===== src/rtl/data_mem_pkg.sv =====
// Default geometry for the frame-buffer data store.
package data_mem_pkg;

    localparam int unsigned DATA_WIDTH_DEF = 16;
    localparam int unsigned ADDR_WIDTH_DEF = 8;

endpackage : data_mem_pkg


===== src/rtl/data_mem.sv =====
// Simple dual-port frame-buffer RAM. It has one write port and one read port on a
// single clock. The read is registered and read-first. The array has no reset, so
// it can map onto block RAM.
module data_mem
    import data_mem_pkg::*;
#(
    parameter int unsigned DATA_WIDTH = DATA_WIDTH_DEF,
    parameter int unsigned ADDR_WIDTH = ADDR_WIDTH_DEF
) (
    input  logic                  clk,
    input  logic                  reset,
    input  logic                  wr_en,
    input  logic                  rd_en,
    input  logic [ADDR_WIDTH-1:0] wr_addr,
    input  logic [ADDR_WIDTH-1:0] rd_addr,
    input  logic [DATA_WIDTH-1:0] wr_data,
    output logic [DATA_WIDTH-1:0] rd_data
);

    localparam int unsigned DEPTH = 2 ** ADDR_WIDTH;

    logic [DATA_WIDTH-1:0] mem_q [DEPTH];
    logic [DATA_WIDTH-1:0] rd_data_q;
    logic [DATA_WIDTH-1:0] rd_data_d;

    // Read-port next value: fetch the addressed word on rd_en, otherwise hold.
    always_comb begin
        rd_data_d = rd_data_q;
        if (rd_en) begin
            rd_data_d = mem_q[rd_addr];
        end
    end

    // Read register: reset clears only the output, never the array.
    always_ff @(posedge clk) begin
        if (reset) begin
            rd_data_q <= '0;
        end else begin
            rd_data_q <= rd_data_d;
        end
    end

    // Write port: the array has no reset. A write that is blocked by reset leaves the contents unchanged.
    always_ff @(posedge clk) begin
        if (!reset && wr_en) begin
            mem_q[wr_addr] <= wr_data;
        end
    end

    assign rd_data = rd_data_q;

endmodule : data_mem


===== config.mk =====
export PLATFORM = ihp-sg13g2
export DESIGN_NAME = data_mem
export DESIGN_NICKNAME = d
export VERILOG_FILES = /design/src/rtl/data_mem_pkg.sv /design/src/rtl/data_mem.sv
export SDC_FILE = /design/constraint.sdc
export NUM_CORES = 2
export LEC_CHECK = 0
export BUFFER_PORTS_ARGS = -buffer_cell sg13g2_buf_2
export CAP_MARGIN = 20
export CORE_MARGIN = 24
export CORE_UTILIZATION = 65
export DETAILED_ROUTE_END_ITERATION = 7
export HOLD_SLACK_MARGIN = 0.1
export PLACE_DENSITY = 0.85
export RECOVER_POWER = 100
export SETUP_SLACK_MARGIN = 0.2
export SLEW_MARGIN = 5
export SYNTH_ARGS = -nofsm -noshare
export SYNTH_HDL_FRONTEND = slang
export SYNTH_SLANG_ARGS = --single-unit
export TNS_END_PERCENT = 30

===== constraint.sdc =====
create_clock -name clk -period 4.35 [get_ports clk]
set_clock_uncertainty 0.05 [all_clocks]
set_input_delay 1.305 -clock clk [delete_from_list [all_inputs] [get_ports clk]]
set_output_delay 1.305 -clock clk [all_outputs]
set_load 0.05 [all_outputs]

**After elaboration in Yosys (flattened, before gate mapping)**

Memory sizes are Yosys's and may differ from the RTL's. A register that Yosys moved wholly into a read port is not among the register bits.
Index checks and enable logic that the tools add are counted.

- Flip-flop bits (word level): 0
- Bits of input ports: 36
- Output and inout bits: 16
- RAM bits: 4096
- Logic and storage cells: 5
- Memories: 1

Memory list:

| name | depth | width | rd ports | clocked after Yosys merged registers in | write ports | line | RTL |
|---|---|---|---|---|---|---|---|
| mem_q | 256 | 16 | 1 | 1 | 1 | data_mem.sv:22 | `logic [DATA_WIDTH-1:0] mem_q [DEPTH];` |

- Reduce and logical (&&, ||, !) cells: 2
- Multiplexer cells: 2

Operator list:

| kind | count |
|---|---|
| two-way mux 1 bit | 2 |
| logical AND 1 bit | 1 |
| logical NOT 1 bit | 1 |

**Longest topological paths before layout**

- Depth after elaboration: 4
- Gate-level depth with buffers: 13
- Gate-level depth less buffers: 8

**Worst setup path after synthesis**

Ideal clock, no wire load.

- Path type: input to register
- From: in rd_addr[2]
- To: reg rd_data_q[8], in the netlist rd_data[8], read port of mem_q
- Path buffers: 5
- Required time: 4167 ps
- Stages: 10
- Setup time: 133 ps
- Data arrival time: 2425 ps
- Slack: 1742 ps
- Cell sequence: buf_16 buf_16 buf_16 buf_8 buf_8 mux4_1 mux4_1 a221oi_1 a21o_1 a221oi_1

RTL lines:

| element | line | RTL |
|---|---|---|
| start: declaration | data_mem.sv:15 | `input logic [ADDR_WIDTH-1:0] rd_addr,` |
| end: declaration | data_mem.sv:23 | `logic [DATA_WIDTH-1:0] rd_data_q;` |

==> flow_metrics.tcl <==
set metrics [dict create \
    ys_seq_elements 4112 \
    synthCells 12700 \
    critPathKind "input port to flop" \
    final_common_cell "mux2_1" \
    power_frac_comb_pct 4.8 \
    synth.cell_area_mm2 0.356 \
    critPathArrivalTime_ps 4590 \
    dominantRegCellSynth "dfrbpq_1" \
    drive_above_1_share_pct 5.86 \
    period_minus_slack_ps 4230 \
    syn_avg_cell_area_um2 28.2 \
    grt_pass1_vias 125000 \
    place_congestion 0.619 \
    cts_root_buffer "buf_16" \
    hold_viol_final 0 \
    seqPwrFrac_pct 56.9 \
    p_per_area_mw_per_mm2 226 \
    nets 18200 \
    drt-initial-drc-count 10100 \
    drt-pass1-iter-count 5 \
    cts.clk_slew.worst_paths_ps 20 \
    min_from "mem_q[143][1]$_DFFE_PP_" \
    antenna_found_initial 29 \
    drv_fanout 10 \
    routed-via-count 123000 \
    cts_tree "built" \
    io_pins 52 \
    tightest_slew_ps 919 \
    drv_slew 0 \
    rsz0062_at_grt "no" \
    num-fill-cells 19000 \
    grt_pass1_wl_um 1160000 \
    clock_latency_ps 560 \
    die_area_mm2 0.622 \
    r2r-end "rd_data[11]$_SDFFE_PP0P_" \
    worstPathCellList "buf_2 -> buf_1 -> buf_1 -> and2_1 -> buf_1 -> a221oi_1 -> o21ai_1 -> o21ai_1 -> nor3_1 -> buf_1 -> nor3_1 -> nor4_1" \
    h-tree-depth 7 \
    end_kind "flop" \
    p_sw_share_pct 15.9 \
    synth_area_leaders "dfrbpq_1 57%, mux2_1 22%, mux4_1 10%" \
    hold_ws_ps 262 \
    peakVddDrop_uv 10300 \
    layout_common_cells "4298 x mux2_1, 4112 x dfrbpq_1, 4112 x tiehi" \
    wirelength_um 836000 \
    die-width_um 789 \
    internal_power_mw 78.4 \
    crit_fanout 8 \
    hold_buffers 0 \
    crit_path_top_delay_cell "nor3_1" \
    finalSetupTns_ps 0 \
    grt_max_degree 17 \
    tapCellCount 0 \
    worstPathRequired_ps 4710 \
    synthDominantCellAreaShare_pct 56.5 \
    max_freq_mhz 236 \
    relSlewSlack_pct 63.3 \
    cts_setup_buffers 0 \
    min_path_cells 1 \
    whs_endpoint "mem_q[143][1]$_DFFE_PP_" \
    dp_hpwl_um 628000 \
    clock_path_buffers 5 \
    start_util_pct 65.3 \
    start_kind "input port" \
    via_per_inst 6.74 \
    io_buffer_count 51 \
    violations "max-fanout violations" \
    numCtsBuffers 711 \
    grt_util_all_layers_pct 16.8 \
    yosys_warnings 1 \
    core-area_mm2 0.546 \
    num_rows 195 \
    gr-total-overflow 0 \
    max_stage_delay_ps 610 \
    p_leak_nw 11600 \
    wl_per_cell_um 46.0 \
    status "finished, violations left" \
    yosysTopAreaCell "dfrbpq_1" \
    min-delay-path-class "flop to flop" \
    ant_nets 0 \
    cts_sinks 4112 \
    yosysSeqAreaShare_pct 56.5 \
    p_sw_mw 14.8 \
    cp_common_cell "buf_1" \
    post-route-period-util_pct 97.2 \
    setup_violations 0 \
    drv_cap 0 \
    timing.rr.start "mem_q[186][11]$_DFFE_PP_" \
    power.share.clock_pct 38.3 \
    ctsResizeCount 0 \
    ys_types 38 \
    post-route-drc-count 0 \
    area_delta_synth_final_pct 15.7 \
    reg2reg_depth 8 \
    reg2reg_slack_ps 1910 \
    die_h_um 789 \
]
-- state kept, by name, summed over array words and instances (netlist names) --
name,flops
rd_data,16
mem_q,4096
-- cell usage after synthesis, types with 3 or more instances --
master and count:
mux4_1 979, and2_1 64, buf_4 440, a22oi_1 143
buf_8 456, a21o_1 15, nor2_2 10, o21ai_1 302
a21oi_1 94, buf_2 57, or2_1 15, nor2b_1 11
and3_1 6, nand2b_1 244, buf_1 497, nor2_1 127
buf_16 48, inv_1 26, nand2_1 383, nor3_2 3
or3_1 5, nor4_1 21, nand4_1 44, nand3b_1 6
a221oi_1 115, nand2_2 4, nor3_1 44, inv_2 3
mux2_1 4298, dfrbpq_1 4112, nand3_1 79
-- cell type report --
class / instances / area, µm² / share of cell area (%)
flip-flops and latches: 4112 / 201000 / 48.8
clock buffers: 713 / 32300 / 7.84
tie cells: 4112 / 29800 / 7.24
repair buffers: 2157 / 17100 / 4.14
multi-input cells: 7019 / 131000 / 31.8
inverters: 31 / 192 / 0.0466
diodes: 41 / 223 / 0.0541
-- stage by stage --
step           instances  utilization (%)  setup slack (ps)  total power [mW]  instance area, µm²
3_3_place_gp       17400             69.7              -283              57.6              380000
2_1_floorplan      16800                -              1740              56.5              386000
6_report           18200             75.6               121              93.3              412000
5_1_grt            18200             75.6               397              94.7              412000
4_1_cts            18100             75.7               520              92.8              413000
3_5_place_dp       17400             69.7              -174              57.7              380000
-- how the worst max path moves through the flow --
stage	start	endpoint	slack, ps	cells after the start
6_report	rd_addr[1]	rd_data[11]$_SDFFE_PP0P_	120	12
5_1_grt	reset	mem_q[202][13]$_DFFE_PP_	400	10
4_1_cts	rd_addr[2]	rd_data[11]$_SDFFE_PP0P_	520	13
3_5_place_dp	rd_addr[2]	rd_data[11]$_SDFFE_PP0P_	-170	13
3_3_place_gp	rd_addr[2]	rd_data[11]$_SDFFE_PP0P_	-280	13
2_1_floorplan	rd_addr[2]	rd_data[8]$_SDFFE_PP0P_	1740	10
-- metal layers --
layer	vias to the layer above	global-route usage (%)	wire length [µm]
Metal5	-	0.505	8790
Metal4	409	2.49	69000
Metal3	5714	27.1	369000
Metal2	58800	38.1	389000
Metal1	57700	-	-
-- logic make-up after synthesis --
| group | after synthesis | synth area share (%) |
|---|---|---|
| flops | 4112 | 56.5 |
| compound gates | 669 | 1.96 |
| mux | 5277 | 32.3 |
| other cells | 1 | 0.00204 |
| simple gates | 1073 | 2.55 |
| buf+inv | 1529 | 6.63 |
-- critical path, delay by kind of cell --
kind / cells / cell delay [ps]
simple gates: 4 / 1360
compound gates: 3 / 680
buf+inv: 5 / 1210
-- power groups by stage --
stage	Combinational (mW)	Sequential [mW]	Clock, mW
floorplan	3.20	53.3	0
global placement	4.21	53.4	0
detailed placement	4.26	53.4	0
CTS	4.30	53.0	35.5
global route	4.70	53.1	36.9
finish	4.48	53.0	35.7
No activity file was read; power rests on OpenSTA's default activity.
